File: config.mk
export PLATFORM = ihp-sg13g2
export DESIGN_NAME = rd_control
export DESIGN_NICKNAME = d
export VERILOG_FILES = /design/src/rtl/rd_pkg.sv /design/src/rtl/rd_control_shift.sv /design/src/rtl/rd_control.sv
export SDC_FILE = /design/constraint.sdc
export NUM_CORES = 1
export LEC_CHECK = 0
export BUFFER_PORTS_ARGS = -buffer_cell sg13g2_buf_2
export CORE_MARGIN = 24
export CORE_UTILIZATION = 52
export CTS_CLUSTER_DIAMETER = 50
export DETAILED_ROUTE_END_ITERATION = 8
export PLACE_DENSITY = 0.78
export SETUP_SLACK_MARGIN = 0.4
export SYNTH_ARGS = -nofsm -noshare
export SYNTH_HDL_FRONTEND = slang
export SYNTH_SLANG_ARGS = --single-unit
File: constraint.sdc
create_clock -name clk -period 1.1 [get_ports clk]
set_clock_uncertainty 0.1 [all_clocks]
set_input_delay 0.11 -clock clk [delete_from_list [all_inputs] [get_ports clk]]
set_output_delay 0.11 -clock clk [all_outputs]
set_load 0.01 [all_outputs]
File: src/rtl/rd_pkg.sv
// Shared definitions for the configuration readback controller: state encodings,
// LED codes and the default configuration byte count shared with the write side.
package rd_pkg;

    localparam int N_BYTES_DEF = 11;
    localparam int CNT_W_DEF   = 4;

    // Encodings double as the LED codes, so decode is a straight copy for legal states.
    typedef enum logic [2:0] {
        ST_START     = 3'b001,
        ST_LOAD      = 3'b010,
        ST_SEND      = 3'b011,
        ST_WAIT_ACK  = 3'b100,
        ST_WAIT_DONE = 3'b101,
        ST_DONE      = 3'b110
    } rd_state_t;

    localparam logic [2:0] LED_START     = 3'b001;
    localparam logic [2:0] LED_LOAD      = 3'b010;
    localparam logic [2:0] LED_SEND      = 3'b011;
    localparam logic [2:0] LED_WAIT_ACK  = 3'b100;
    localparam logic [2:0] LED_WAIT_DONE = 3'b101;
    localparam logic [2:0] LED_DONE      = 3'b110;
    localparam logic [2:0] LED_ILLEGAL   = 3'b111;

endpackage

File: src/rtl/rd_control_shift.sv
// Byte-wide shift register holding the captured configuration snapshot.
// Parallel load, left shift by one byte, and exposes the top two bytes.
module rd_control_shift #(
    parameter int N_BYTES = 11
) (
    input  logic                 clk,
    input  logic                 rst,
    input  logic                 i_load,
    input  logic                 i_shift,
    input  logic [8*N_BYTES-1:0] i_data,
    output logic [7:0]           o_top,
    output logic [7:0]           o_next
);

    localparam int W = 8 * N_BYTES;

    logic [W-1:0] r_data;

    generate
        if (N_BYTES > 1) begin : g_multi
            always_ff @(posedge clk or negedge rst) begin
                if (!rst) begin
                    r_data <= '0;
                end else if (i_load) begin
                    r_data <= i_data;
                end else if (i_shift) begin
                    r_data <= {r_data[W-9:0], 8'h00};
                end
            end
            assign o_next = r_data[W-9 -: 8];
        end else begin : g_single
            always_ff @(posedge clk or negedge rst) begin
                if (!rst) begin
                    r_data <= '0;
                end else if (i_load) begin
                    r_data <= i_data;
                end else if (i_shift) begin
                    r_data <= '0;
                end
            end
            assign o_next = 8'h00;
        end
    endgenerate

    assign o_top = r_data[W-1 -: 8];

endmodule

File: src/rtl/rd_control.sv
// Configuration readback controller: snapshots the config bank on request and
// streams it MSB byte first to the UART transmitter via tx_start/tx_busy.
module rd_control
    import rd_pkg::*;
#(
    parameter int N_BYTES = N_BYTES_DEF,
    parameter int CNT_W   = CNT_W_DEF
) (
    input  logic                 clk,
    input  logic                 rst,
    input  logic                 start_rd,
    input  logic [8*N_BYTES-1:0] conf_data,
    input  logic                 tx_busy,
    output logic                 tx_start,
    output logic [7:0]           tx_data,
    output logic                 done_rd,
    output logic [2:0]           rd_leds
);

    localparam logic [CNT_W-1:0] LAST_IDX = CNT_W'(N_BYTES - 1);

    rd_state_t        r_state;
    rd_state_t        w_next_state;
    logic [CNT_W-1:0] r_count;
    logic [7:0]       r_tx_data;
    logic [7:0]       w_top;
    logic [7:0]       w_next_byte;
    logic             w_capture;
    logic             w_last;
    logic             w_first_send;
    logic             w_advance;

    assign w_capture    = (r_state == ST_START) && start_rd;
    assign w_last       = (r_count == LAST_IDX);
    assign w_first_send = (r_state == ST_LOAD) && !tx_busy;
    assign w_advance    = (r_state == ST_WAIT_DONE) && !tx_busy && !w_last;

    rd_control_shift #(
        .N_BYTES (N_BYTES)
    ) u_shift (
        .clk     (clk),
        .rst     (rst),
        .i_load  (w_capture),
        .i_shift (w_advance),
        .i_data  (conf_data),
        .o_top   (w_top),
        .o_next  (w_next_byte)
    );

    always_ff @(posedge clk or negedge rst) begin
        if (!rst) begin
            r_state <= ST_START;
        end else begin
            r_state <= w_next_state;
        end
    end

    always_comb begin
        w_next_state = r_state;
        case (r_state)
            ST_START:     if (start_rd) w_next_state = ST_LOAD;
            ST_LOAD:      if (!tx_busy) w_next_state = ST_SEND;
            ST_SEND:      w_next_state = ST_WAIT_ACK;
            ST_WAIT_ACK:  if (tx_busy) w_next_state = ST_WAIT_DONE;
            ST_WAIT_DONE: begin
                if (!tx_busy) begin
                    w_next_state = w_last ? ST_DONE : ST_SEND;
                end
            end
            ST_DONE:      w_next_state = ST_START;
            default:      w_next_state = ST_START;
        endcase
    end

    always_comb begin
        tx_start = 1'b0;
        done_rd  = 1'b0;
        rd_leds  = LED_ILLEGAL;
        case (r_state)
            ST_START:     rd_leds = LED_START;
            ST_LOAD:      rd_leds = LED_LOAD;
            ST_SEND: begin
                rd_leds  = LED_SEND;
                tx_start = 1'b1;
            end
            ST_WAIT_ACK:  rd_leds = LED_WAIT_ACK;
            ST_WAIT_DONE: rd_leds = LED_WAIT_DONE;
            ST_DONE: begin
                rd_leds = LED_DONE;
                done_rd = 1'b1;
            end
            default:      rd_leds = LED_ILLEGAL;
        endcase
    end

    always_ff @(posedge clk or negedge rst) begin
        if (!rst) begin
            r_count <= '0;
        end else if (w_capture) begin
            r_count <= '0;
        end else if (w_advance) begin
            r_count <= r_count + CNT_W'(1);
        end
    end

    // The shift happens on the same edge as the reload, so the next byte is taken one slot down.
    always_ff @(posedge clk or negedge rst) begin
        if (!rst) begin
            r_tx_data <= 8'h00;
        end else if (w_first_send) begin
            r_tx_data <= w_top;
        end else if (w_advance) begin
            r_tx_data <= w_next_byte;
        end
    end

    assign tx_data = r_tx_data;

endmodule
-- After elaboration in Yosys (flattened, before gate mapping)
Index checks and enable logic that the tools add are counted.
Widths: inputs -> output; s select.
- $add $sub $neg: 1
- $mul: 0
- divide/modulo/power cells: 0
- order comparisons: 0
- eq/ne operators: 11
- shift operators: 0
- muxes and demuxes: 15
- bitwise operators: 0
- reductions and logical operators: 9
- operators with widths (kind ; number):
    $mux 88 ; 2
    $pmux 3 s6 ; 1
    $mux 8 ; 2
    $mux 3 ; 5
    $pmux 3 s5 ; 1
    $eq 3x3->1 const B ; 3
    $mux 4 ; 2
    $ne 2x2->1 const B ; 4
    $eq 3x2->1 const B ; 2
    $add 4x1->4 const B ; 1
    $eq 4x4->1 const B ; 1
    $logic_and 1x1->1 ; 4
    $reduce_and 4->1 ; 1
    $reduce_bool 2->1 ; 2
    $eq 3x1->1 const B ; 1
    $logic_not 1->1 ; 2
    $mux 1 ; 2
- bits in registers: 103
- bits in latches: 0
- bits in writable memories: 0
- memory bits (read-only): 0
- input port bits: 92
- output and inout port bits: 13
- logic and storage cells: 40
- memories kept: 0

-- Longest topological paths before layout
Gate-level depths: netlist (run 1).
- depth in word-level cells: 5
- mapped depth: 8
- depth with buffers taken out: 4

-- Hierarchy
A second synthesis (run 1) with hierarchy kept.
- cells, all modules: 425
- area total of the unflattened synthesis: 9616.3 um^2
- modules (own cells, without submodules) (module ; times used ; cells each ; area each (um^2)):
    rd_control_shift ; 1 ; 309 ; 7910.8
    rd_control ; 1 ; 116 ; 1705.5

-- Worst setup path before layout (run 1)
No wires, ideal clock.
- path type: flip-flop to flip-flop
- start point: register r_state[2]
- end point: register r_tx_data[0] (netlist: tx_data[0])
- setup time: 0.121 ns
- data arrival time: 0.921 ns
- path slack: -0.042 ns
- cell stages (with the launch flop): 8
- path buffers: 3
- cells stage by stage: dfrbpq_1 buf_16 nor2b_2 and2_1 buf_8 buf_16 a221oi_1 or3_1
- longest elaborated chain between the ends: 4
- RTL lines (element ; RTL line ; text):
    start: declaration ; rd_control.sv:22 ; rd_state_t r_state;
    start signal: assignment ; rd_control.sv:54 ; r_state <= w_next_state;
    $eq 3x3->1 ; rd_control.sv:36 ; assign w_advance = (r_state == ST_WAIT_DONE) && !tx_busy && !w_last;
    $logic_and 1x1->1 (2 in a row) ; rd_control.sv:36 ;
    $reduce_bool 2->1 (no source line) ; n/a ;
    end signal: assignment ; rd_control.sv:111 ; r_tx_data <= w_top;
    end signal: assignment ; rd_control.sv:113 ; r_tx_data <= w_next_byte;
    end: declaration ; rd_control.sv:25 ; logic [7:0] r_tx_data;
Several ways; a longest one is shown, not always the timed one.
A chain may end at the register's enable or synchronous reset.

-- Worst setup path in the final report (run 1)
- start point: register r_state[0]
- end point: register u_shift.r_data[82]
- longest elaborated chain between the ends: 4
- RTL lines (element ; RTL line ; text):
    $eq 3x3->1 ; rd_control.sv:36 ;
    $logic_and 1x1->1 (2 in a row) ; rd_control.sv:36 ;
    $reduce_bool 2->1 (no source line) ; n/a ;
    end signal: assignment ; rd_control_shift.sv:25 ; r_data <= i_data;
    end signal: assignment ; rd_control_shift.sv:27 ; r_data <= {r_data[W-9:0], 8'h00};
    end: declaration ; rd_control_shift.sv:17 ; logic [W-1:0] r_data;
Several ways; a longest one is shown, not always the timed one.

==> impl_results.html, run 1 <==
<table>
<tr><th>Metric</th><th>Value</th></tr>
<tr><th colspan="2">Die</th></tr>
<tr><td>Die outline height</td><td>193 um</td></tr>
<tr><td>Area enclosed by the die boundary</td><td>0.0371 mm^2</td></tr>
<tr><td>Core Box Area</td><td>slightly above 0.02 mm^2</td></tr>
<tr><td># IOs</td><td>105</td></tr>
<tr><td>Initial cell density of the core</td><td>0.538</td></tr>
<tr><td>Std cell rows</td><td>37</td></tr>
<tr><td>Tap cell instance count</td><td>0</td></tr>
<tr><td>Width of the die</td><td>193 um</td></tr>
<tr><th colspan="2">Detailed routing</th></tr>
<tr><td>Routed via count divided by cell count</td><td>between 6 and 7</td></tr>
<tr><td>Metal4 Routed Length</td><td>between 2 and 3 mm</td></tr>
<tr><td>Routed wl Metal3</td><td>around 12 mm</td></tr>
<tr><td>DRC violations left</td><td>0</td></tr>
<tr><td>WL per Instance</td><td>just under 30 um</td></tr>
<tr><td>Number of optimization iterations in the first detailed-route pass</td><td>5</td></tr>
<tr><td>Routed Antenna Nets</td><td>0</td></tr>
<tr><td>Final routed wirelength across all metal layers</td><td>between 30 and 40 mm</td></tr>
<tr><td>Initial DRC count</td><td>645</td></tr>
<tr><td>Vias after detailed routing</td><td>7084</td></tr>
<tr><td>Metal2 layer wirelength in the final routing</td><td>17.6 mm</td></tr>
<tr><th colspan="2">Worst setup path</th></tr>
<tr><td>Stage delay of the slowest cell on the critical path</td><td>220 ps</td></tr>
<tr><td>Cell Chain, Critical Path</td><td>nor2_2, buf_1, and2_2, buf_16, buf_16, a221oi_1, or3_1</td></tr>
<tr><td>Cell with the largest stage delay on the worst path</td><td>sg13g2_dfrbpq_2</td></tr>
<tr><td>Critical register-to-register path startpoint</td><td>r_state[0]$_DFFE_PN1P_</td></tr>
<tr><td>Destination of the worst register-to-register timing path</td><td>u_shift.r_data[82]$_DFFE_PN0P_</td></tr>
<tr><td>Critical path type</td><td>register to register</td></tr>
<tr><td>Maximum net fanout on the critical path</td><td>8</td></tr>
<tr><td>Critical path arrival</td><td>1300 ps</td></tr>
<tr><td>Required time of the critical path</td><td>1180 ps</td></tr>
<tr><td>CP Launch Type</td><td>register</td></tr>
<tr><td>Kind of end point of the critical path</td><td>register</td></tr>
<tr><td>Setup slack of the worst register-to-register path</td><td>-120 ps</td></tr>
<tr><td>Number of cell instances on the worst register-to-register path</td><td>7</td></tr>
<tr><td>Crit path top cell by count</td><td>sg13g2_buf_16</td></tr>
<tr><th colspan="2">GRT</th></tr>
<tr><td>First-pass GRT wire length</td><td>46.2 mm</td></tr>
<tr><td>Total congestion overflow</td><td>0</td></tr>
<tr><td>Via count of the first global-routing pass</td><td>6596</td></tr>
<tr><td>Antenna violations before repair</td><td>0</td></tr>
<tr><td>Largest net degree at the start of global routing</td><td>17</td></tr>
<tr><td>Global-route total usage across every layer</td><td>0.108</td></tr>
<tr><th colspan="2">Power</th></tr>
<tr><td>Static power due to leakage</td><td>427 nW</td></tr>
<tr><td>Ratio of total power to cell area</td><td>between 1000 and 1500 mW/mm^2</td></tr>
<tr><td>Post-layout total power</td><td>18.2 mW</td></tr>
<tr><td>Worst supply voltage drop on vdd</td><td>21200 uV</td></tr>
<tr><th colspan="2">Timing</th></tr>
<tr><td>Achievable frequency</td><td>817 MHz</td></tr>
<tr><td>Final total negative setup slack</td><td>-6270 ps</td></tr>
<tr><td>Transition time at the pin with the least slew margin</td><td>264 ps</td></tr>
<tr><td>Number of max-slew violations in the final report</td><td>0</td></tr>
<tr><td>Worst slack on hold paths</td><td>100 ps</td></tr>
<tr><td>Number of max-fanout violations in the final report</td><td>1</td></tr>
<tr><td>RSZ-0062 raised after global routing</td><td>yes</td></tr>
<tr><td>Time the final worst path needs with I/O delays and setup</td><td>about 1200 ps</td></tr>
<tr><td>Final critical-path setup slack</td><td>-123 ps</td></tr>
<tr><td>Number of endpoints failing setup at the final stage</td><td>100</td></tr>
<tr><td>Hold Violations, Final</td><td>0</td></tr>
<tr><td>Share of the clock period used by the worst path after layout</td><td>1.11</td></tr>
<tr><td>Worst slew margin relative to its limit</td><td>0.895</td></tr>
<tr><th colspan="2">Synthesis</th></tr>
<tr><td>Sequential fraction of the synthesis area</td><td>0.464</td></tr>
<tr><td>Synthesized instance count</td><td>756</td></tr>
<tr><td>Multiplexer share of the synthesized area</td><td>0</td></tr>
<tr><td>Top cells by area, synth</td><td>sg13g2_dfrbpq_1 (46%), sg13g2_nand3_1 (13%), sg13g2_o21ai_1 (7.3%)</td></tr>
<tr><td>Register bit total from synthesis</td><td>103</td></tr>
<tr><td>Cell taking the most area after synthesis</td><td>sg13g2_dfrbpq_1</td></tr>
<tr><td>Synth top area share</td><td>0.464</td></tr>
<tr><td>Post-synth design cell area</td><td>0.0109 mm^2</td></tr>
<tr><td>Xor/xnor share of the synthesized area</td><td>0.00267</td></tr>
<tr><td>Synthesized-area fraction occupied by ao, oa, aoi and oai cells</td><td>0.158</td></tr>
<tr><td>Dominant cell by count in the synthesized netlist</td><td>sg13g2_nand3_1</td></tr>
<tr><td>Library cells used by synthesis</td><td>29</td></tr>
<tr><td>Post-Syn Nets</td><td>approximately 850</td></tr>
<tr><td>Combinational family with the most area after synthesis</td><td>simple AND/OR/NAND/NOR gates</td></tr>
<tr><td>Most instantiated flip-flop cell in the synthesis netlist</td><td>sg13g2_dfrbpq_1</td></tr>
<tr><td>Simple-gate share of the synthesized area</td><td>0.245</td></tr>
<tr><td>Top cell types by occurrence after synthesis</td><td>sg13g2_nand3_1 (150), sg13g2_dfrbpq_1 (103), sg13g2_inv_1 (92), sg13g2_nand2_1 (92), sg13g2_o21ai_1 (87)</td></tr>
<tr><td>Yosys warning total</td><td>1</td></tr>
<tr><td>Syn Area/Cell</td><td>14.4 um^2</td></tr>
<tr><th colspan="2">Clock network</th></tr>
<tr><td>CTS tree</td><td>built</td></tr>
<tr><td>Number of buffers between clock root and the deepest sink</td><td>2</td></tr>
<tr><td>Clock latency at the later pin of the worst-skew pair</td><td>300 ps</td></tr>
<tr><td>TritonCTS Sinks</td><td>roughly 100</td></tr>
<tr><td>CTS root buffer</td><td>sg13g2_buf_8</td></tr>
<tr><td>Number of buffers created by CTS</td><td>17</td></tr>
<tr><td>H-tree depth reported by CTS</td><td>4</td></tr>
<tr><td>Clock transition time at the flip-flop clock pins of the worst setup and hold paths</td><td>about 30 ps</td></tr>
<tr><th colspan="2">Cells and area</th></tr>
<tr><td>Fraction of layout cells with a size suffix above 1</td><td>0.263</td></tr>
<tr><td>Area added between synthesis and finish</td><td>52.9%</td></tr>
<tr><td>Final Cell Area</td><td>0.0166 mm^2</td></tr>
<tr><td>Number of antenna cells inserted</td><td>0</td></tr>
<tr><td>Nets</td><td>1191</td></tr>
<tr><th colspan="2">Outcome</th></tr>
<tr><td>Violations in the final reports</td><td>max-fanout violations, negative setup slack</td></tr>
<tr><td>Outcome</td><td>finished, violations left</td></tr>
<tr><th colspan="2">Place</th></tr>
<tr><td>Post-placement cell area</td><td>0.0127 mm^2</td></tr>
<tr><td>Post-DP HPWL</td><td>19.5 mm</td></tr>
<tr><td>Final Wtd Congestion</td><td>roughly 0.53</td></tr>
<tr><td>Buffers added on ports</td><td>104</td></tr>
<tr><th colspan="2">Worst hold path</th></tr>
<tr><td>Tightest Hold Check Type</td><td>input pin to asynchronous set/reset pin</td></tr>
<tr><th colspan="2">Run</th></tr>
<tr><td>Number of maximum-capacitance violations</td><td>0</td></tr>
</table>
==> power breakdown <==
group          switching [mW]  total, mW  internal (mW)
logic                    3.25       6.56           3.31
registers               0.624       8.14           7.51
clock network            1.20       3.47           2.26
==> metal layers <==
| layer | share of wire | GRT usage | vias up |
|---|---|---|---|
| Metal5 | 0.00015 | 0 | - |
| Metal4 | 0.090 | 0.00543 | 2 |
| Metal3 | 0.37 | 0.144 | 437 |
| Metal2 | 0.54 | 0.302 | 3311 |
| Metal1 | - | - | 3334 |
==> metrics by stage <==
stage | util | setup slack, ps | std cells
after floorplan | - | 12.7 | 756
after global placement | 0.628 | -93.5 | 944
after detailed placement | 0.628 | -119 | 944
after CTS | 0.782 | -47.1 | 1087
after global routing | 0.823 | -203 | 1112
final | 0.823 | -123 | 1112
==> sequential cells by signal, summed over array words and instances, names as in the netlist <==
name and cells:
r_count 4, r_state 3, tx_data 8, u_shift.r_data 88
==> layout by cell type, fill, tap and decap left out, drive strengths merged, types with 2 or more instances in the layout <==
cell	count
nor2b	4
nand3	150
dlygate4sd3	89
or2	2
nor3	9
a21oi	75
o21ai	87
a21o	2
inv	101
nand2	93
and2	20
buf	333
or3	15
dfrbpq	103
nor2	5
a221oi	15
nand4	2
xnor2	2
==> cell families after synthesis <==
logic type / after synthesis
compound gates: 180
xor+xnor: 2
flops: 103
buf+inv: 167
simple gates: 304
==> cell type report <==
cell class                 count  area (um^2)
clock inverter                 9         49.0
fill                         652         3570
multi-input combinational    486         4540
inverter                      92          508
timing repair buffer         399         5690
clock buffer                  23          793
sequential                   103         5050
==> timing repair <==
action                                  4_1_cts  5_1_grt
endpoints found under the setup margin      116      116
setup buffers                                22       25
hold buffers                                 89        0
pin swaps                                    45       58
resized for setup                            88       72
hold endpoints to repair                     89        0
==> worst max-delay path by stage <==
stage                                      to  cells after the start                    from  slack [ps]
6_report       u_shift.r_data[82]$_DFFE_PN0P_                      7  r_state[0]$_DFFE_PN1P_        -120
5_1_grt        u_shift.r_data[50]$_DFFE_PN0P_                      8  r_state[0]$_DFFE_PN1P_        -200
4_1_cts        u_shift.r_data[67]$_DFFE_PN0P_                      6  r_state[2]$_DFFE_PN0P_         -50
3_5_place_dp   u_shift.r_data[65]$_DFFE_PN0P_                      7                start_rd        -120
3_3_place_gp   u_shift.r_data[32]$_DFFE_PN0P_                      7                start_rd         -90
2_1_floorplan          tx_data[0]$_DFFE_PN0P_                      7  r_state[2]$_DFFE_PN0P_          10
==> critical path: cells and delay by family (launching register included) <==
kind | cells | cell delay [ps]
compound gates | 1 | 80
buf+inv | 3 | 280
flops | 1 | 220
simple gates | 3 | 420
Note: power is estimated with default switching activity, not from simulation.
==> run 2, diff against run 1 <==
- ABC_AREA: unset -> 1
- CORE_UTILIZATION: 52 -> 50
==> run 2 against run 1 <==
Net effect:
- the run still ends with max-fanout violations, negative setup slack unresolved
- sequential share of layout area up 5.8 points
- first-iteration DRC count down 38%
- worst hold slack got worse by 94 ps
- fmax shrank 2.5%
- area after synthesis shrank 17%
- flip-flop and latch count unchanged
- cell area shrank 16%
- critical endpoint is now u_shift.r_data[50]$_DFFE_PN0P_
- highest routed layer is now Metal4
==> impl_results.html, run 2 <==
<table>
<tr><th>Metric</th><th>Value</th></tr>
<tr><th colspan="2">Worst setup path</th></tr>
<tr><td>Critical path arrival</td><td>1350 ps</td></tr>
<tr><td>Number of cell instances on the worst register-to-register path</td><td>9</td></tr>
<tr><td>Destination of the worst register-to-register timing path</td><td>u_shift.r_data[50]$_DFFE_PN0P_</td></tr>
<tr><td>Number of buffers and inverters on the critical path</td><td>4</td></tr>
<tr><td>Cell with the largest stage delay on the worst path</td><td>sg13g2_dfrbpq_2</td></tr>
<tr><td>Maximum net fanout on the critical path</td><td>8</td></tr>
<tr><td>Largest delay contributor family on the critical path</td><td>simple AND/OR/NAND/NOR gates</td></tr>
<tr><td>Critical path type</td><td>register to register</td></tr>
<tr><td>Stage delay of the slowest cell on the critical path</td><td>210 ps</td></tr>
<tr><td>Kind of end point of the critical path</td><td>register</td></tr>
<tr><td>Critical register-to-register path startpoint</td><td>r_state[0]$_DFFE_PN1P_</td></tr>
<tr><td>Cell Chain, Critical Path</td><td>inv_4, nand2_2, nor3_2, buf_8, nor2_2, buf_8, buf_16, nand2_2, nand3_1</td></tr>
<tr><td>Required time of the critical path</td><td>1200 ps</td></tr>
<tr><td>CP Launch Type</td><td>register</td></tr>
<tr><td>Setup slack of the worst register-to-register path</td><td>-150 ps</td></tr>
<tr><th colspan="2">Cells and area</th></tr>
<tr><td>Most flop-heavy register</td><td>u_shift.r_data</td></tr>
<tr><td>Number of flip-flops in the largest register</td><td>88</td></tr>
<tr><td>Number of antenna cells inserted</td><td>0</td></tr>
<tr><td>Area added between synthesis and finish</td><td>54.4%</td></tr>
<tr><td>Nets</td><td>around 980</td></tr>
<tr><td>Commonest cells after routing, fill and taps aside</td><td>sg13g2_nand3_1 (168), sg13g2_nand2_1 (137), sg13g2_buf_2 (130)</td></tr>
<tr><td>Filler instances</td><td>between 500 and 600</td></tr>
<tr><td>Fraction of layout cells with a size suffix above 1</td><td>0.343</td></tr>
<tr><td>Commonest non-fill, non-tap cell in the layout</td><td>sg13g2_nand3_1</td></tr>
<tr><td>Final Cell Area</td><td>about 0.014 mm^2</td></tr>
<tr><th colspan="2">Clock network</th></tr>
<tr><td>CTS tree</td><td>built</td></tr>
<tr><td>Number of buffers created by CTS</td><td>17</td></tr>
<tr><td>H-tree depth reported by CTS</td><td>4</td></tr>
<tr><td>CTS root buffer</td><td>sg13g2_buf_4</td></tr>
<tr><td>Clock transition time at the flip-flop clock pins of the worst setup and hold paths</td><td>around 40 ps</td></tr>
<tr><td>Clock latency at the later pin of the worst-skew pair</td><td>340 ps</td></tr>
<tr><td>Number of buffers between clock root and the deepest sink</td><td>2</td></tr>
<tr><td>TritonCTS Sinks</td><td>103</td></tr>
<tr><th colspan="2">Outcome</th></tr>
<tr><td>Violations in the final reports</td><td>max-fanout violations, negative setup slack</td></tr>
<tr><td>Outcome</td><td>finished, violations left</td></tr>
<tr><th colspan="2">Timing</th></tr>
<tr><td>Achievable frequency</td><td>about 800 MHz</td></tr>
<tr><td>Number of max-slew violations in the final report</td><td>0</td></tr>
<tr><td>Hold Violations, Final</td><td>0</td></tr>
<tr><td>Share of the clock period used by the worst path after layout</td><td>1.14</td></tr>
<tr><td>Final total negative setup slack</td><td>-10090 ps</td></tr>
<tr><td>Number of max-fanout violations in the final report</td><td>1</td></tr>
<tr><td>RSZ-0062 raised after global routing</td><td>yes</td></tr>
<tr><td>Transition time at the pin with the least slew margin</td><td>228 ps</td></tr>
<tr><td>Final critical-path setup slack</td><td>-155 ps</td></tr>
<tr><td>Number of endpoints failing setup at the final stage</td><td>107</td></tr>
<tr><td>Worst slew margin relative to its limit</td><td>0.909</td></tr>
<tr><td>Time the final worst path needs with I/O delays and setup</td><td>about 1300 ps</td></tr>
<tr><th colspan="2">Die</th></tr>
<tr><td>Die outline height</td><td>183 um</td></tr>
<tr><td>Width of the die</td><td>183 um</td></tr>
<tr><td>Core Box Area</td><td>0.0173 mm^2</td></tr>
<tr><td>Std cell rows</td><td>34</td></tr>
<tr><td>Tap cell instance count</td><td>0</td></tr>
<tr><td>Initial cell density of the core</td><td>0.524</td></tr>
<tr><td>Area enclosed by the die boundary</td><td>0.0333 mm^2</td></tr>
<tr><td># IOs</td><td>about 110</td></tr>
<tr><th colspan="2">Synthesis</th></tr>
<tr><td>Cell taking the most area after synthesis</td><td>sg13g2_dfrbpq_1</td></tr>
<tr><td>Top cell types by occurrence after synthesis</td><td>sg13g2_nand2_1 (215), sg13g2_nand3_1 (168), sg13g2_dfrbpq_1 (103)</td></tr>
<tr><td>Sequential fraction of the synthesis area</td><td>0.557</td></tr>
<tr><td>Synth top area share</td><td>0.557</td></tr>
<tr><td>Register bit total from synthesis</td><td>103</td></tr>
<tr><td>Post-synth design cell area</td><td>0.00905 mm^2</td></tr>
<tr><td>Most instantiated flip-flop cell in the synthesis netlist</td><td>sg13g2_dfrbpq_1</td></tr>
<tr><td>Synthesized instance count</td><td>577</td></tr>
<tr><td>Top cells by area, synth</td><td>sg13g2_dfrbpq_1 (56%), sg13g2_nand2_1 (17%), sg13g2_nand3_1 (17%)</td></tr>
<tr><td>Dominant cell by count in the synthesized netlist</td><td>sg13g2_nand2_1</td></tr>
<tr><td>Syn Area/Cell</td><td>between 15 and 20 um^2</td></tr>
<tr><td>Post-Syn Nets</td><td>669</td></tr>
<tr><td>Library cells used by synthesis</td><td>20</td></tr>
<tr><td>Yosys warning total</td><td>1</td></tr>
<tr><th colspan="2">Power</th></tr>
<tr><td>Clock power frac</td><td>0.133</td></tr>
<tr><td>Cell Int Power</td><td>between 10 and 15 mW</td></tr>
<tr><td>Worst supply voltage drop on vdd</td><td>15800 uV</td></tr>
<tr><td>Share of total power in combinational logic</td><td>0.341</td></tr>
<tr><td>Power spent charging and discharging nets</td><td>4.09 mW</td></tr>
<tr><td>Sw Ratio</td><td>0.262</td></tr>
<tr><td>Sequential cell fraction of total power</td><td>0.526</td></tr>
<tr><td>Ratio of total power to cell area</td><td>1110 mW/mm^2</td></tr>
<tr><td>Static power due to leakage</td><td>369 nW</td></tr>
<tr><th colspan="2">Detailed routing</th></tr>
<tr><td>Routed via count divided by cell count</td><td>5.94</td></tr>
<tr><td>DRC violations left</td><td>0</td></tr>
<tr><td>Vias after detailed routing</td><td>5328</td></tr>
<tr><td>Routed Antenna Nets</td><td>0</td></tr>
<tr><td>Initial DRC count</td><td>397</td></tr>
<tr><td>Number of optimization iterations in the first detailed-route pass</td><td>4</td></tr>
<tr><td>Final routed wirelength across all metal layers</td><td>24.3 mm</td></tr>
<tr><td>WL per Instance</td><td>27.1 um</td></tr>
<tr><th colspan="2">Place</th></tr>
<tr><td>Placement-stage worst setup slack</td><td>-133 ps</td></tr>
<tr><td>Buffers added on ports</td><td>104</td></tr>
<tr><td>Post-DP HPWL</td><td>15.7 mm</td></tr>
<tr><td>Final Wtd Congestion</td><td>0.528</td></tr>
<tr><td>Post-placement cell area</td><td>between 0.01 and 0.015 mm^2</td></tr>
<tr><th colspan="2">GRT</th></tr>
<tr><td>Global-route total usage across every layer</td><td>0.0936</td></tr>
<tr><td>First-pass GRT wire length</td><td>36.1 mm</td></tr>
<tr><td>Total congestion overflow</td><td>0</td></tr>
<tr><td>Via count of the first global-routing pass</td><td>between 5000 and 6000</td></tr>
<tr><td>Antenna violations before repair</td><td>0</td></tr>
<tr><td>Largest net degree at the start of global routing</td><td>17</td></tr>
<tr><th colspan="2">Run</th></tr>
<tr><td>Number of maximum-capacitance violations</td><td>0</td></tr>
<tr><th colspan="2">Worst hold path</th></tr>
<tr><td>Tightest Hold Check Type</td><td>input pin to asynchronous set/reset pin</td></tr>
</table>
==> run 2: worst max path at each step <==
stage | to | cells after the start | slack [ps] | startpoint
2_1_floorplan | u_shift.r_data[55]$_DFFE_PN0P_ | 11 | -50 | r_state[1]$_DFFE_PN0P_
3_3_place_gp | u_shift.r_data[27]$_DFFE_PN0P_ | 9 | -90 | r_state[0]$_DFFE_PN1P_
3_5_place_dp | u_shift.r_data[10]$_DFFE_PN0P_ | 9 | -130 | r_state[0]$_DFFE_PN1P_
4_1_cts | u_shift.r_data[48]$_DFFE_PN0P_ | 9 | -90 | r_state[0]$_DFFE_PN1P_
5_1_grt | tx_data[1]$_DFFE_PN0P_ | 10 | -230 | r_state[1]$_DFFE_PN0P_
6_report | u_shift.r_data[50]$_DFFE_PN0P_ | 9 | -150 | r_state[0]$_DFFE_PN1P_
==> run 2: layout make-up <==
class                           count  area (um^2)  share of cell area
Timing Repair Buffer              332         4630               0.331
Clock inverter                      9         49.0             0.00350
Clock buffer                       17          392              0.0280
Inverter                           17          118             0.00843
Sequential cell                   103         5050               0.361
Multi-Input combinational cell    419         3740               0.267
==> run 2: cells by family (layout without fill, tap and decap cells) <==
logic type | count (synthesis) | after routing | synth area share
buf+inv | 55 | 375 | 0.0649
compound gates | 13 | 13 | 0.0130
xor+xnor | 1 | 1 | 0.00160
flops | 103 | 103 | 0.557
simple gates | 405 | 405 | 0.363
==> run 2: repair_timing <==
action                                  CTS  global route
endpoints found under the setup margin  116           116
setup buffers                            19            14
gates resized for setup                 126            49
pin swaps                                15            20
hold buffers                             90             0
hold endpoints to repair                 90             0
cloned                                    0             0
==> run 2: power groups by stage <==
stage	clock network (mW)	registers, mW	logic [mW]
floorplan	0	7.88	2.11
global placement	0	8.02	3.17
detailed placement	0	8.05	3.33
CTS	2.07	8.09	4.64
global route	2.23	8.30	5.76
finish	2.07	8.19	5.32
==> run 2: per-stage QoR <==
step	cells	total power [mW]	util	hold WS [ps]
4_1_cts	883	14.8	0.784	2.45
6_report	897	15.6	0.810	6.86
5_1_grt	897	16.3	0.810	-11.4
3_5_place_dp	748	11.4	0.617	184
3_3_place_gp	748	11.2	0.617	181
2_1_floorplan	577	10.0	-	107
==> run 2: worst reg2reg max path, stage by stage, from the launching register on <==
cell             delay [ps]
sg13g2_dfrbpq_2         210
sg13g2_inv_4             30
sg13g2_nand2_2           50
sg13g2_nor3_2           170
sg13g2_buf_8            130
sg13g2_nor2_2            70
sg13g2_buf_8            120
sg13g2_buf_16            90
sg13g2_nand2_2           30
sg13g2_nand3_1          110
==> run 2: layer usage <==
metal   GRT usage  wire (um)  vias to the layer above
Metal4    0.00281       1300                        0
Metal2      0.256      13800                     2477
Metal3      0.130       9270                      232
Metal1          -          -                     2619
Metal5          0          0                        -
==> run 3, diff against run 2 <==
- CELL_PAD_IN_SITES_DETAIL_PLACEMENT: unset -> 1
- CELL_PAD_IN_SITES_GLOBAL_PLACEMENT: unset -> 2
- CORE_UTILIZATION: 50 -> 32
- PLACE_DENSITY: 0.78 -> unset
- PLACE_DENSITY_LB_ADDON: unset -> 0.1
- SETUP_SLACK_MARGIN: 0.4 -> unset
- SKIP_CTS_REPAIR_TIMING: unset -> 1
==> run 3 against run 2 <==
Net effect:
- the run still ends with max-fanout violations, negative setup slack unresolved
- worst setup slack improved by 49 ps
- highest routed layer unchanged
- critical endpoint is now tx_data[4]$_DFFE_PN0P_
- sequential power barely moved
- via count is 11% lower
- core utilization decreased by 30 points
- sequential share of layout area down 0.069 points
- flip-flop and latch count did not move
- largest cell class unchanged
- worst hold slack improved by 100 ps
- clock power is 61% higher
- wire length is 6.0% lower
- cell count shrank 2.0%
- global-route usage shrank 3.2 points
==> impl_results.html, run 3 (synthesized netlist as in run 2, its figures left out) <==
<table>
<tr><th>Metric</th><th>Value</th></tr>
<tr><th colspan="2">GRT</th></tr>
<tr><td>Total congestion overflow</td><td>0</td></tr>
<tr><td>Via count of the first global-routing pass</td><td>4928</td></tr>
<tr><td>First-pass GRT wire length</td><td>33.1 mm</td></tr>
<tr><td>Largest net degree at the start of global routing</td><td>17</td></tr>
<tr><td>Global-route total usage across every layer</td><td>0.0616</td></tr>
<tr><td>Antenna violations before repair</td><td>0</td></tr>
<tr><th colspan="2">Timing</th></tr>
<tr><td>RSZ-0062 raised after global routing</td><td>yes</td></tr>
<tr><td>Number of max-fanout violations in the final report</td><td>1</td></tr>
<tr><td>Final critical-path setup slack</td><td>-105 ps</td></tr>
<tr><td>Transition time at the pin with the least slew margin</td><td>217 ps</td></tr>
<tr><td>Number of max-slew violations in the final report</td><td>0</td></tr>
<tr><td>Achievable frequency</td><td>830 MHz</td></tr>
<tr><td>Number of endpoints failing setup at the final stage</td><td>96</td></tr>
<tr><td>Time the final worst path needs with I/O delays and setup</td><td>roughly 1200 ps</td></tr>
<tr><td>Share of the clock period used by the worst path after layout</td><td>1.10</td></tr>
<tr><td>Worst slew margin relative to its limit</td><td>0.913</td></tr>
<tr><td>Hold Violations, Final</td><td>0</td></tr>
<tr><td>Worst slack on hold paths</td><td>107 ps</td></tr>
<tr><th colspan="2">Place</th></tr>
<tr><td>Buffers added on ports</td><td>~100</td></tr>
<tr><td>Final Wtd Congestion</td><td>slightly above 0.5</td></tr>
<tr><td>Post-DP HPWL</td><td>17.3 mm</td></tr>
<tr><th colspan="2">Outcome</th></tr>
<tr><td>Violations in the final reports</td><td>max-fanout violations, negative setup slack</td></tr>
<tr><td>Outcome</td><td>finished, violations left</td></tr>
<tr><th colspan="2">Cells and area</th></tr>
<tr><td>Filler instances</td><td>between 1500 and 2000</td></tr>
<tr><td>Final cell utilization of the core</td><td>0.513</td></tr>
<tr><td>Number of antenna cells inserted</td><td>0</td></tr>
<tr><td>Commonest non-fill, non-tap cell in the layout</td><td>sg13g2_nand3_1</td></tr>
<tr><td>Area added between synthesis and finish</td><td>54.7%</td></tr>
<tr><td>Number of flip-flops in the largest register</td><td>88</td></tr>
<tr><td>Commonest cells after routing, fill and taps aside</td><td>sg13g2_nand3_1 (168), sg13g2_nand2_1 (136), sg13g2_buf_2 (127)</td></tr>
<tr><td>Nets</td><td>approximately 960</td></tr>
<tr><td>Most flop-heavy register</td><td>u_shift.r_data</td></tr>
<tr><td>Fraction of layout cells with a size suffix above 1</td><td>0.342</td></tr>
<tr><th colspan="2">Worst setup path</th></tr>
<tr><td>Number of buffers and inverters on the critical path</td><td>5</td></tr>
<tr><td>Required time of the critical path</td><td>1170 ps</td></tr>
<tr><td>Maximum net fanout on the critical path</td><td>8</td></tr>
<tr><td>Crit path top cell by count</td><td>sg13g2_buf_8</td></tr>
<tr><td>Setup slack of the worst register-to-register path</td><td>-110 ps</td></tr>
<tr><td>Cell Chain, Critical Path</td><td>buf_2, nand3_1, nor2_2, buf_8, buf_1, buf_8, nor2_2, buf_8, nand2_1, nand3_1</td></tr>
<tr><td>Critical register-to-register path startpoint</td><td>r_state[2]$_DFFE_PN0P_</td></tr>
<tr><td>Cell depth of the worst setup path</td><td>10</td></tr>
<tr><td>Beginning of the critical path</td><td>r_state[2]$_DFFE_PN0P_</td></tr>
<tr><td>Stage delay of the slowest cell on the critical path</td><td>approximately 200 ps</td></tr>
<tr><td>Worst setup path end</td><td>tx_data[4]$_DFFE_PN0P_</td></tr>
<tr><td>Largest delay contributor family on the critical path</td><td>buffers and inverters</td></tr>
<tr><td>Destination of the worst register-to-register timing path</td><td>tx_data[4]$_DFFE_PN0P_</td></tr>
<tr><td>Kind of end point of the critical path</td><td>register</td></tr>
<tr><td>Cell with the largest stage delay on the worst path</td><td>sg13g2_dfrbpq_2</td></tr>
<tr><td>Number of cell instances on the worst register-to-register path</td><td>10</td></tr>
<tr><td>Critical path arrival</td><td>~1300 ps</td></tr>
<tr><td>Critical path type</td><td>register to register</td></tr>
<tr><td>CP Launch Type</td><td>register</td></tr>
<tr><th colspan="2">Clock network</th></tr>
<tr><td>Number of buffers created by CTS</td><td>17</td></tr>
<tr><td>Number of buffers between clock root and the deepest sink</td><td>2</td></tr>
<tr><td>TritonCTS Sinks</td><td>approximately 100</td></tr>
<tr><td>CTS tree</td><td>built</td></tr>
<tr><td>Clock latency at the later pin of the worst-skew pair</td><td>300 ps</td></tr>
<tr><td>CTS root buffer</td><td>sg13g2_buf_8</td></tr>
<tr><td>H-tree depth reported by CTS</td><td>4</td></tr>
<tr><td>Clock transition time at the flip-flop clock pins of the worst setup and hold paths</td><td>30 ps</td></tr>
<tr><th colspan="2">Detailed routing</th></tr>
<tr><td>Routed Antenna Nets</td><td>0</td></tr>
<tr><td>WL per Instance</td><td>approximately 26 um</td></tr>
<tr><td>DRC violations left</td><td>0</td></tr>
<tr><td>Routed wl Metal3</td><td>9.41 mm</td></tr>
<tr><td>Number of optimization iterations in the first detailed-route pass</td><td>4</td></tr>
<tr><td>Initial DRC count</td><td>~140</td></tr>
<tr><td>Metal4 Routed Length</td><td>51 um</td></tr>
<tr><td>Metal2 layer wirelength in the final routing</td><td>13.4 mm</td></tr>
<tr><td>Uppermost signal routing layer after detailed routing</td><td>Metal4</td></tr>
<tr><td>Final routed wirelength across all metal layers</td><td>22.9 mm</td></tr>
<tr><td>Routed via count divided by cell count</td><td>5.37</td></tr>
<tr><td>Vias after detailed routing</td><td>roughly 4700</td></tr>
<tr><th colspan="2">Die</th></tr>
<tr><td># IOs</td><td>105</td></tr>
<tr><td>Area enclosed by the die boundary</td><td>0.0467 mm^2</td></tr>
<tr><td>Die outline height</td><td>between 200 and 250 um</td></tr>
<tr><td>Width of the die</td><td>about 220 um</td></tr>
<tr><td>Tap cell instance count</td><td>0</td></tr>
<tr><td>Std cell rows</td><td>43</td></tr>
<tr><td>Core Box Area</td><td>0.0273 mm^2</td></tr>
<tr><td>Initial cell density of the core</td><td>0.332</td></tr>
<tr><th colspan="2">Power</th></tr>
<tr><td>Worst supply voltage drop on vdd</td><td>~21000 uV</td></tr>
<tr><td>Ratio of total power to cell area</td><td>1160 mW/mm^2</td></tr>
<tr><td>Static power due to leakage</td><td>892 nW</td></tr>
<tr><th colspan="2">Run</th></tr>
<tr><td>Number of maximum-capacitance violations</td><td>0</td></tr>
<tr><th colspan="2">Worst hold path</th></tr>
<tr><td>Tightest Hold Check Type</td><td>input pin to register</td></tr>
</table>
[run 3: where the power goes]
| part | internal (mW) | switching (mW) | total [mW] |
|---|---|---|---|
| sequential | 7.44 | 0.736 | 8.17 |
| combinational | 2.62 | 2.09 | 4.71 |
| clock | 2.20 | 1.14 | 3.34 |
[run 3: final cells by class]
type | count | area [um^2] | area share
clock buffer | 17 | 749 | 0.0535
clock inverter | 9 | 49.0 | 0.00350
inverter | 17 | 116 | 0.00829
multi-input combinational | 419 | 3740 | 0.267
sequential | 103 | 5050 | 0.361
timing repair buffer | 314 | 4300 | 0.307
[run 3: stage by stage]
step | power, mW | instances | area [um^2] | worst slack [ps] | TNS (ps)
finish | 16.2 | 879 | 14000 | -105 | -5360
global route | 17.1 | 879 | 14000 | -181 | -13130
CTS | 15.1 | 777 | 11600 | -181 | -13040
detailed placement | 11.7 | 751 | 10800 | -172 | -11730
global placement | 11.6 | 751 | 10800 | -123 | -7950
floorplan | 9.99 | 577 | 9100 | -53.5 | -1670
[run 3: worst min-delay path by stage]
stage                                   from                            end  depth (start not counted)
2_1_floorplan                            rst         r_count[0]$_DFFE_PN0P_                          0
3_3_place_gp   u_shift.r_data[7]$_DFFE_PN0P_  u_shift.r_data[7]$_DFFE_PN0P_                          2
3_5_place_dp   u_shift.r_data[6]$_DFFE_PN0P_  u_shift.r_data[6]$_DFFE_PN0P_                          2
4_1_cts                         conf_data[3]  u_shift.r_data[3]$_DFFE_PN0P_                          3
5_1_grt                             start_rd         r_state[1]$_DFFE_PN0P_                          5
6_report                            start_rd         r_state[1]$_DFFE_PN0P_                          5
[run 3: layer usage]
| metal | up-vias | track usage |
|---|---|---|
| Metal1 | 2591 | - |
| Metal2 | 2114 | 0.154 |
| Metal3 | 18 | 0.0978 |
| Metal4 | 0 | 0 |
| Metal5 | - | 0 |
[run 3: worst min-delay path, cell delays in order]
cell,delay [ps]
sg13g2_buf_2,50
sg13g2_inv_1,40
sg13g2_nand3_1,100
sg13g2_nand3_1,100
sg13g2_nand2_1,40
